===== config.mk =====
export PLATFORM = ihp-sg13g2
export DESIGN_NAME = ram_16x8_ctrl
export DESIGN_NICKNAME = d
export VERILOG_FILES = /design/src/rtl/ram_16x8_ctrl.sv
export SDC_FILE = /design/constraint.sdc
export NUM_CORES = 1
export LEC_CHECK = 0
export ABC_AREA = 1
export BUFFER_PORTS_ARGS = -buffer_cell sg13g2_buf_2
export CORE_MARGIN = 18
export CORE_UTILIZATION = 52
export DETAILED_ROUTE_END_ITERATION = 7
export PLACE_DENSITY = 0.81
export RECOVER_POWER = 50
export SLEW_MARGIN = 20
export SYNTH_ARGS = -nofsm -noshare
export SYNTH_HDL_FRONTEND = slang
export SYNTH_SLANG_ARGS = --single-unit
export TNS_END_PERCENT = 30

===== constraint.sdc =====
create_clock -name clk -period 1.25 [get_ports clk]
set_input_delay 0.1875 -clock clk [delete_from_list [all_inputs] [get_ports clk]]
set_output_delay 0.1875 -clock clk [all_outputs]
set_load 0.03 [all_outputs]

===== src/rtl/ram_16x8_ctrl.sv =====
// ram_16x8_ctrl: initiator-side controller for a 16x8 synchronous RAM.
// It takes single or burst read/write commands on a valid/ready request
// channel and returns read beats on a valid/ready response channel.
//
// Handshake rule for both channels: a transfer happens on a rising clk edge
// where valid and ready are both 1. The sender holds its payload stable
// while valid=1 and ready=0. valid never waits on ready.
//
// Optional build macro RAM_CTRL_FILL_INC_EN: when it is defined, a write
// burst writes a ramp (req_wdata, +1, +2, ... mod 256). When it is not
// defined, every beat writes req_wdata unchanged.
//
// All outputs are registered. The always_comb block computes the next value
// of every register, and the always_ff block loads those values.
module ram_16x8_ctrl #(
    parameter int RD_LAT = 1,
    parameter int AW     = 4,
    parameter int DW     = 8
) (
    input  logic          clk,
    input  logic          rst,
    input  logic          req_valid,
    output logic          req_ready,
    input  logic          req_wr,
    input  logic [AW-1:0] req_addr,
    input  logic [3:0]    req_len,
    input  logic [DW-1:0] req_wdata,
    output logic          rsp_valid,
    input  logic          rsp_ready,
    output logic [DW-1:0] rsp_data,
    output logic [AW-1:0] rsp_addr,
    output logic          busy,
    output logic          ram_wr,
    output logic [AW-1:0] ram_addr,
    output logic [DW-1:0] ram_din,
    input  logic [DW-1:0] ram_dout
);

    typedef enum logic [2:0] {
        IDLE     = 3'd0,
        WRITE    = 3'd1,
        RD_ISSUE = 3'd2,
        RD_WAIT  = 3'd3,
        RD_RESP  = 3'd4
    } state_t;

    state_t        state, state_d;
    logic [3:0]    beats, beats_d;     // beats remaining after the current one
    logic [1:0]    lat, lat_d;         // RD_WAIT edges still to count, minus 1
    logic          req_ready_d, busy_d, ram_wr_d, rsp_valid_d;
    logic [AW-1:0] ram_addr_d, rsp_addr_d;
    logic [DW-1:0] ram_din_d, rsp_data_d;

    // ram_addr doubles as the current burst address for reads and writes.
    // Next-state and next-output logic: every register keeps its value
    // unless a branch below updates it.
    always_comb begin
        state_d     = state;
        beats_d     = beats;
        lat_d       = lat;
        ram_wr_d    = ram_wr;
        ram_addr_d  = ram_addr;
        ram_din_d   = ram_din;
        rsp_valid_d = rsp_valid;
        rsp_data_d  = rsp_data;
        rsp_addr_d  = rsp_addr;
        case (state)
            IDLE: begin
                if (req_valid && req_ready) begin
                    beats_d    = req_len;
                    ram_addr_d = req_addr;
                    ram_din_d  = req_wdata;
                    if (req_wr) begin
                        state_d  = WRITE;
                        ram_wr_d = 1'b1;
                    end else begin
                        state_d  = RD_ISSUE;
                        ram_wr_d = 1'b0;
                    end
                end
            end
            WRITE: begin
                if (beats == 4'd0) begin
                    state_d  = IDLE;
                    ram_wr_d = 1'b0;
                end else begin
                    beats_d    = beats - 4'd1;
                    ram_addr_d = AW'(ram_addr + 1'b1);
`ifdef RAM_CTRL_FILL_INC_EN
                    ram_din_d  = DW'(ram_din + 1'b1);
`else
                    ram_din_d  = ram_din;
`endif
                end
            end
            RD_ISSUE: begin
                // The RAM samples ram_addr on this edge. The wait count starts here.
                state_d = RD_WAIT;
                lat_d   = 2'(RD_LAT - 1);
            end
            RD_WAIT: begin
                if (lat == 2'd0) begin
                    rsp_data_d  = ram_dout;
                    rsp_addr_d  = ram_addr;
                    rsp_valid_d = 1'b1;
                    state_d     = RD_RESP;
                end else begin
                    lat_d = lat - 2'd1;
                end
            end
            RD_RESP: begin
                // rsp_valid is always 1 here, so rsp_ready alone completes the handshake.
                if (rsp_ready) begin
                    rsp_valid_d = 1'b0;
                    if (beats == 4'd0) begin
                        state_d = IDLE;
                    end else begin
                        beats_d    = beats - 4'd1;
                        ram_addr_d = AW'(ram_addr + 1'b1);
                        state_d    = RD_ISSUE;
                    end
                end
            end
            default: begin
                state_d  = IDLE;
                ram_wr_d = 1'b0;
            end
        endcase
        // Both flags follow the next state, so they switch on the same edge as the state.
        req_ready_d = (state_d == IDLE);
        busy_d      = (state_d != IDLE);
    end

    // State and output registers. A synchronous reset drops any burst in progress.
    always_ff @(posedge clk) begin
        if (rst) begin
            state     <= IDLE;
            beats     <= 4'd0;
            lat       <= 2'd0;
            req_ready <= 1'b0;
            busy      <= 1'b0;
            ram_wr    <= 1'b0;
            ram_addr  <= '0;
            ram_din   <= '0;
            rsp_valid <= 1'b0;
            rsp_data  <= '0;
            rsp_addr  <= '0;
        end else begin
            state     <= state_d;
            beats     <= beats_d;
            lat       <= lat_d;
            req_ready <= req_ready_d;
            busy      <= busy_d;
            ram_wr    <= ram_wr_d;
            ram_addr  <= ram_addr_d;
            ram_din   <= ram_din_d;
            rsp_valid <= rsp_valid_d;
            rsp_data  <= rsp_data_d;
            rsp_addr  <= rsp_addr_d;
        end
    end

endmodule

==> results.cfg, run 1 <==
[clock_network]
cts_buffer_depth = 2
cts.sinks = 37
cts_hold_buf = 0
clk_pin_slew_ns = 0.04
cts_tree = done
clk_latency_ns = 0.22
cts_made_buffers = 9
post-cts-setup-buffer-count = 0
cts_resized = 0
root_buffer = buf_4
htreeDepth = 3

[sta]
max_freq_mhz = 863
maxSlewViolCount = 0
tightest_slew_ns = 0.277
finalSetupTns_ns = 0
period_minus_slack_ns = 1.16
finalClockSkew_ns = 0.00265
setup_violations = 0
period_share_pct = 92.7
final_hold_viol_count = 0
drv_fanout = 0
slew_headroom_pct = 88.9
rsz0062_at_grt = no
hold_ws_ns = 0.126

[synth]
syn_area_um2 = 3360
synth_warnings = 1
synth_seq_area_share_pct = 54.0
synth_cells = 226
synth-seq-cells = 37
ys.flop_type = dfrbpq_1
ys_types = 22
synth_area_per_cell_um2 = 14.9

[floorplan]
tap_cells = 0
die_y_um = 116
core_um2 = 6330
ios = 57
initial_utilization_pct = 53.1
die_area_um2 = 13500
fp.dieW_um = 116
placementRows = 21

[routing]
ant_nets = 0
routed_via_density = 4.87
wl_um = 6180
drt_iter0_markers = 153
drt-wirelength-per-cell_um = 18.5
drc = 0
vias = 1632
first_pass_iters = 6

[finish]
antenna_cells = 0
final_nets = 363
layout-drive-gt1-share_pct = 14.0
area_delta_synth_final_pct = 26.9

[run_status]
status = complete, no violations

[setup_path]
critPathSlowestCell = dfrbpq_1
crit_chain = inv_1, nand2_2, nor2_1, nor2_1, nor2b_2, buf_1, nand2_1, nor2b_1
crit_fanout = 6
cp_common_cell = nor2_1
end_kind = register
start_kind = register
slowest_delay_ns = 0.22
worst_ep_arrival_time_ns = 1.27
crit_type = register to register
required_ns = 1.36

[pwr]
p_int_mw = 2.19
netSwitchingPower_uw = 627
clkPwrFrac_pct = 19.0
p_leak_nw = 145
switching_share_pct = 22.2
powerDensity_nw_per_um2 = 662
power_frac_comb_pct = 17.4
vdd_drop_max_uv = 3750
seqPwrFrac_pct = 63.7

[run]
cap_violations = 0

[grt]
grt_max_degree = 9
grt-ovfl-total = 0
antenna_found_initial = 0
grt_usage_pct = 6.63
grt_pass1_wl_um = 10000
grt_pass1_vias = 1662

[placed_design]
io_buffers = 56
detailed_place_hpwl_um = 5040
gp_congestion = 0.499

[hold_path]
hp-class = input pin to register
through the flow:
stage / power [mW] / instances / instance area (µm²) / setup slack (ns) / utilization [%]
finish: 2.82 / 335 / 4260 / 0.0916 / 67.4
CTS: 2.86 / 335 / 4310 / 0.108 / 68.2
floorplan: 2.17 / 262 / 3620 / 0.267 / -
global route: 2.95 / 335 / 4260 / 0.00116 / 67.4
detailed placement: 2.32 / 323 / 4170 / 0.118 / 65.9
global placement: 2.31 / 323 / 4170 / 0.159 / 65.9
cells by family after synthesis:
| family | share of synthesized area, % |
|---|---|
| other | 0.216 |
| XOR/XNOR | 1.73 |
| AND/OR/NAND/NOR | 22.2 |
| buffers and inverters | 7.56 |
| flip-flops | 54.0 |
| AO/OA/AOI/OAI | 14.3 |
worst max-delay path: cells and delay by family, from the launching register on:
kind	cells	cell delay [ns]
and+or+nand+nor	6	0.58
buffers and inverters	2	0.24
DFF	1	0.22
cell usage in the layout (no fill, tap or decap), drive strengths merged:
cell type  instances
dfrbpq            37
buf               78
nand3              4
nand2             38
nor2              26
and2               2
inv               35
nor2b              8
nand2b             3
xnor2              3
nor3               7
tiehi             37
nand3b             1
nor4               2
a21oi             31
xor2               1
o21ai             22
final cells by class:
type,count,area [µm²]
clock buffer,9,131
clock inverter,3,16.3
fill,354,2060
timing repair buffer,69,575
inverter,32,174
multi-input combinational,148,1280
sequential,37,1810
tie,37,269
routing by layer:
metal,up-vias,routed length [µm],track usage [%]
Metal4,0,103,0
Metal1,928,-,-
Metal5,-,0,0
Metal2,677,3590,18.1
Metal3,27,2490,9.57
cells in the mapped netlist (4+ instances only):
library cell  number  area [µm²]
nor2_1            23         167
nor2b_1            7        63.5
o21ai_1           22         200
nor3_1             7        63.5
buf_1              4        29.0
inv_1             32         174
nand2_1           34         247
a21oi_1           31         281
nand2_2            4        43.5
nand3_1            4        36.3
dfrbpq_1          37        1810
registers in the layout, indices dropped and copies added (netlist names):
register,cells
beats,4
busy,1
lat,2
ram_addr,4
ram_din,8
ram_wr,1
req_ready,1
rsp_addr,4
rsp_data,8
rsp_valid,1
state,3
path summary, 6_finish.rpt:
| path | startpoint | endpoint | slack [ns] | cells after the start |
|---|---|---|---|---|
| max | state[2] | ram_addr[3] | 0.09 | 8 |
| min | req_wdata[2] | ram_din[2] | 0.13 | 3 |
| max reg2reg | state[2] | ram_addr[3] | 0.09 | 8 |
| min reg2reg | rsp_data[0] | rsp_data[0] | 0.28 | 2 |
power by group through the flow:
stage / combinational (mW) / clock [mW] / sequential (mW)
floorplan: 0.292 / 0 / 1.88
global placement: 0.496 / 0 / 1.81
detailed placement: 0.504 / 0 / 1.82
CTS: 0.506 / 0.552 / 1.80
global route: 0.549 / 0.599 / 1.80
finish: 0.490 / 0.535 / 1.80
Note: power is estimated with default switching activity, not from simulation.
==> inputs of run 2 (changes only) <==
- CORE_ASPECT_RATIO: unset -> 1.4
- CORE_UTILIZATION: 52 -> 39
- HOLD_SLACK_MARGIN: unset -> 0.03
- PLACE_DENSITY: 0.81 -> 0.63
==> run 2 against run 1 <==
Effect of this change: setup slack improved by 0.074 ns; global-route usage fell by 1.3 points; final area fell by 0.17%; non-clock buffer count did not move; clock-buffer cell count did not move; sequential cell count did not move; worst hold slack got worse by 0.0073 ns.
==> results.cfg, run 2 (synthesis results as in run 1) <==
[setup_path]
slowest_delay_ns = 0.21
critPathSlowestCell = dfrbpq_1
cp_num_buf_inv = 3
crit_fanout = 8
end_kind = register
crit_type = register to register
worst_ep_arrival_time_ns = 1.19
path_delay_family = buffers and inverters
cp.depth = 7
r2r_cells = 7
required_ns = 1.35
start_kind = register
cp_common_cell = inv_1
crit_chain = inv_1, nand2_1, inv_1, nand2_2, buf_1, o21ai_1, a21oi_1

[sta]
drv_fanout = 0
final_hold_viol_count = 0
finalClockSkew_ns = 0.00238
max_freq_mhz = 922
setup_violations = 0
finalSetupTns_ns = 0
tightest_slew_ns = 0.258
rsz0062_at_grt = no
period_minus_slack_ns = 1.08
period_share_pct = 86.8
maxSlewViolCount = 0
slew_headroom_pct = 89.7

[grt]
grt_usage_pct = 5.35
antenna_found_initial = 0
grt_max_degree = 9
grt_pass1_wl_um = 9610
grt-ovfl-total = 0
grt_pass1_vias = 1629

[placed_design]
io_buffers = 56
gp_congestion = 0.504
detailed_place_hpwl_um = 5020

[clock_network]
cts_tree = done
htreeDepth = 3
cts_made_buffers = 9
cts.sinks = 37
clk_latency_ns = 0.23
cts_buffer_depth = 2
root_buffer = buf_4
clk_pin_slew_ns = 0.04

[floorplan]
ios = 57
placementRows = 28
die_area_um2 = 16700
core_um2 = 8230
die_y_um = 146
tap_cells = 0
fp.dieW_um = 114
initial_utilization_pct = 40.8

[finish]
finish.utilization_pct = 51.7
antenna_cells = 0
final_cell_mix = buf_1, dfrbpq_1, tiehi, inv_1, nand2_1
final_nets = 363
reg_top3 = ram_din x8, rsp_data x8
layout-drive-gt1-share_pct = 13.7
final_common_cell = buf_1
area_delta_synth_final_pct = 26.7

[hold_path]
hold_depth = 3
hp-class = input pin to register

[routing]
first_pass_iters = 4
route.metal4.wl_um = 55
drt_iter0_markers = 96
wl_metal2_um = 3480
wl_um = 6160
drt-wirelength-per-cell_um = 18.4
ant_nets = 0
wl_metal3_um = 2630
top_layer_used = Metal4
vias = 1593
drc = 0
routed_via_density = 4.76

[pwr]
vdd_drop_max_uv = 10100
p_leak_nw = 259
powerDensity_nw_per_um2 = 664

[run_status]
status = complete, no violations

[run]
cap_violations = 0
-- run 2: path summary, 6_finish.rpt --
kind                                    from           to  slack, ns
worst max-delay path                state[2]  rsp_data[3]       0.17
worst max register to register      state[2]  rsp_data[3]       0.17
worst min-delay path            req_wdata[7]   ram_din[7]       0.12
worst min register to register   rsp_data[0]  rsp_data[0]       0.28
-- run 2: what timing repair did --
action / 4_1_cts / 5_1_grt
setup buffers: 0 / 2
hold buffers: 0 / 0
setup endpoints to repair: 0 / 2
resized for setup: 0 / 0
-- run 2: metal layers --
| layer | vias to the layer above | track usage, % |
|---|---|---|
| Metal5 | - | 0 |
| Metal4 | 0 | 0 |
| Metal2 | 652 | 14.0 |
| Metal1 | 928 | - |
| Metal3 | 13 | 7.91 |
-- run 2: worst register-to-register path, stage delays in order (launching register included) --
cell      delay [ns]
dfrbpq_1        0.21
inv_1           0.07
nand2_1         0.12
inv_1           0.10
nand2_2         0.13
buf_1           0.17
o21ai_1         0.11
a21oi_1         0.05
-- run 2: final cells by class --
| class | instances | area (µm²) |
|---|---|---|
| multi-input combinational | 148 | 1280 |
| clock buffer | 9 | 131 |
| tie | 37 | 269 |
| sequential | 37 | 1810 |
| fill | 519 | 3980 |
| timing repair buffer | 69 | 568 |
| clock inverter | 3 | 16.3 |
| inverter | 32 | 174 |
-- run 2: power by group --
part / internal, mW / switching (mW) / total (mW)
combinational: 0.178 / 0.311 / 0.489
clock: 0.270 / 0.268 / 0.539
sequential: 1.75 / 0.0488 / 1.80
total: 2.20 / 0.628 / 2.82
-- run 2: metrics by stage --
stage          area, µm²  power (mW)  hold slack [ns]  setup WS (ns)  instances
3_5_place_dp        4140        2.32            0.279          0.119        321
2_1_floorplan       3620        2.17            0.268          0.267        262
5_1_grt             4250        2.97            0.103         0.0233        335
6_report            4250        2.82            0.119          0.165        335
4_1_cts             4290        2.87            0.109          0.119        333
3_3_place_gp        4140        2.31            0.276          0.153        321
==> inputs of run 3 (changes only) <==
--- a/config.mk
+++ b/config.mk
@@ -10,8 +10,8 @@
 export CORE_ASPECT_RATIO = 1.4
 export CORE_MARGIN = 18
-export CORE_UTILIZATION = 39
+export CORE_UTILIZATION = 56
 export DETAILED_ROUTE_END_ITERATION = 7
 export HOLD_SLACK_MARGIN = 0.03
-export PLACE_DENSITY = 0.63
+export PLACE_DENSITY = 0.86
 export RECOVER_POWER = 50
 export SLEW_MARGIN = 20
==> constraint.sdc (replaced) <==
create_clock -name clk -period 1.41 [get_ports clk]
set_input_delay 0.141 -clock clk [delete_from_list [all_inputs] [get_ports clk]]
set_output_delay 0.141 -clock clk [all_outputs]
set_load 0.03 [all_outputs]
==> run 3 against run 2 <==
Effect of this change: routed wire length fell by 0.71%; clock power shrank 12%; final area down 0.73%; critical path depth increased by 2; die area is 22% lower; clock-buffer cell count is the same; via count up 3.7%; clock skew rose by 0.0015 ns; non-clock buffer count shrank 2.
==> results.cfg, run 3 (synthesis results as in run 1) <==
[run_status]
status = complete, no violations

[pwr]
power_frac_comb_pct = 17.2
switching_share_pct = 22.1
clkPwrFrac_pct = 18.9
seqPwrFrac_pct = 63.9
p_leak_nw = 119
powerDensity_nw_per_um2 = 590
p_int_mw = 1.94
netSwitchingPower_uw = 552
vdd_drop_max_uv = 4880

[grt]
antenna_found_initial = 0
grt_max_degree = 9
grt-ovfl-total = 0
grt_pass1_vias = 1608
grt_usage_pct = 6.97
grt_pass1_wl_um = 9640

[routing]
ant_nets = 0
drc = 0
drt_iter0_markers = 103
first_pass_iters = 4
wl_metal3_um = 2440
wl_um = 6120
route.metal4.wl_um = 162
wl_metal2_um = 3520
vias = 1652
drt-wirelength-per-cell_um = 18.4
routed_via_density = 4.96

[floorplan]
core_um2 = 5880
initial_utilization_pct = 57.1
ios = 57
placementRows = 24
die_y_um = 128
die_area_um2 = 12900
tap_cells = 0
fp.dieW_um = 101

[clock_network]
htreeDepth = 3
clk_latency_ns = 0.22
clk_pin_slew_ns = 0.04
cts_hold_buf = 0
cts_buffer_depth = 2
post-cts-setup-buffer-count = 0
cts_tree = done
cts.sinks = 37
cts_resized = 0
cts_made_buffers = 9
root_buffer = buf_4

[sta]
finalClockSkew_ns = 0.00386
finalSetupTns_ns = 0
drv_fanout = 0
final_hold_viol_count = 0
rsz0062_at_grt = no
max_freq_mhz = 835
period_minus_slack_ns = 1.20
setup_violations = 0
slew_headroom_pct = 89.2
maxSlewViolCount = 0
hold_ws_ns = 0.0749
tightest_slew_ns = 0.270
period_share_pct = 84.9

[setup_path]
end_kind = register
slowest_delay_ns = 0.23
crit_type = register to register
cp_common_cell = nor2_1
worst_ep_arrival_time_ns = 1.31
required_ns = 1.52
r2r_cells = 9
critPathSlowestCell = dfrbpq_1
rr_endpoint = beats[2]
start_kind = register
r2r_slack_ns = 0.21
crit_chain = inv_1, nand2_2, nor2_1, nor2_1, nor2b_2, buf_1, nand2_1, nand2_1, nor2_1
r2r_start = state[2]
crit_fanout = 6

[finish]
antenna_cells = 0
final_common_cell = buf_1
area_delta_synth_final_pct = 25.8
reg_top3 = ram_din x8, rsp_data x8
final_nets = 361
final_cell_mix = buf_1, dfrbpq_1, tiehi, inv_1, nand2_1
layout-drive-gt1-share_pct = 13.5
fillerInstances = 314

[hold_path]
min_from = req_wdata[7]
hold_depth = 3
whs_endpoint = ram_din[7]
hp-class = input pin to register

[placed_design]
detailed_place_hpwl_um = 5010
io_buffers = 56
gp_congestion = 0.508

[run]
cap_violations = 0
## run 3: changes by cell type in the layout (fill, tap and decap cells not counted), sizes merged
cell / change
buf: -2
## run 3: metal layers
metal | global-route usage, % | vias up | share of wire, %
Metal3 | 9.23 | 30 | 40
Metal2 | 20.5 | 700 | 57
Metal5 | 0 | - | 0
Metal1 | - | 922 | -
Metal4 | 0 | 0 | 2.6
## run 3: critical path, delay by kind of cell, from the launching register on
family | cells | cell delay (ns)
DFF | 1 | 0.23
buffers and inverters | 2 | 0.25
and+or+nand+nor | 7 | 0.61
## run 3: final cells by class
class	instances	area, µm²	area share [%]
clock buffers	9	131	3.09
clock inverters	3	16.3	0.387
inverters	32	174	4.12
multi-input cells	148	1280	30.4
flip-flops and latches	37	1810	42.9
tie cells	37	269	6.36
repair buffers	67	537	12.7
## run 3: stage by stage
| stage | cells | setup WS (ns) | total power [mW] | instance area [µm²] | util (%) |
|---|---|---|---|---|---|
| floorplan | 262 | 0.427 | 1.92 | 3620 | - |
| global placement | 321 | 0.348 | 2.04 | 4130 | 70.2 |
| detailed placement | 321 | 0.284 | 2.05 | 4130 | 70.2 |
| CTS | 333 | 0.241 | 2.52 | 4270 | 72.7 |
| global route | 333 | 0.114 | 2.60 | 4220 | 71.9 |
| finish | 333 | 0.213 | 2.49 | 4220 | 71.9 |
## run 3: worst max path at each step
stage / start / to / cells past startpoint
after global placement: state[1] / beats[2] / 9
after global routing: state[2] / beats[2] / 9
after CTS: state[2] / beats[2] / 9
final: state[2] / beats[2] / 9
after detailed placement: state[2] / beats[2] / 9
after floorplan: req_ready / ram_addr[3] / 8
## run 3: power by group through the flow
stage	logic, mW	registers (mW)	clock network, mW
after global routing	0.478	1.60	0.528
after global placement	0.432	1.61	0
final	0.430	1.59	0.472
after floorplan	0.259	1.66	0
after CTS	0.445	1.59	0.484
after detailed placement	0.442	1.61	0
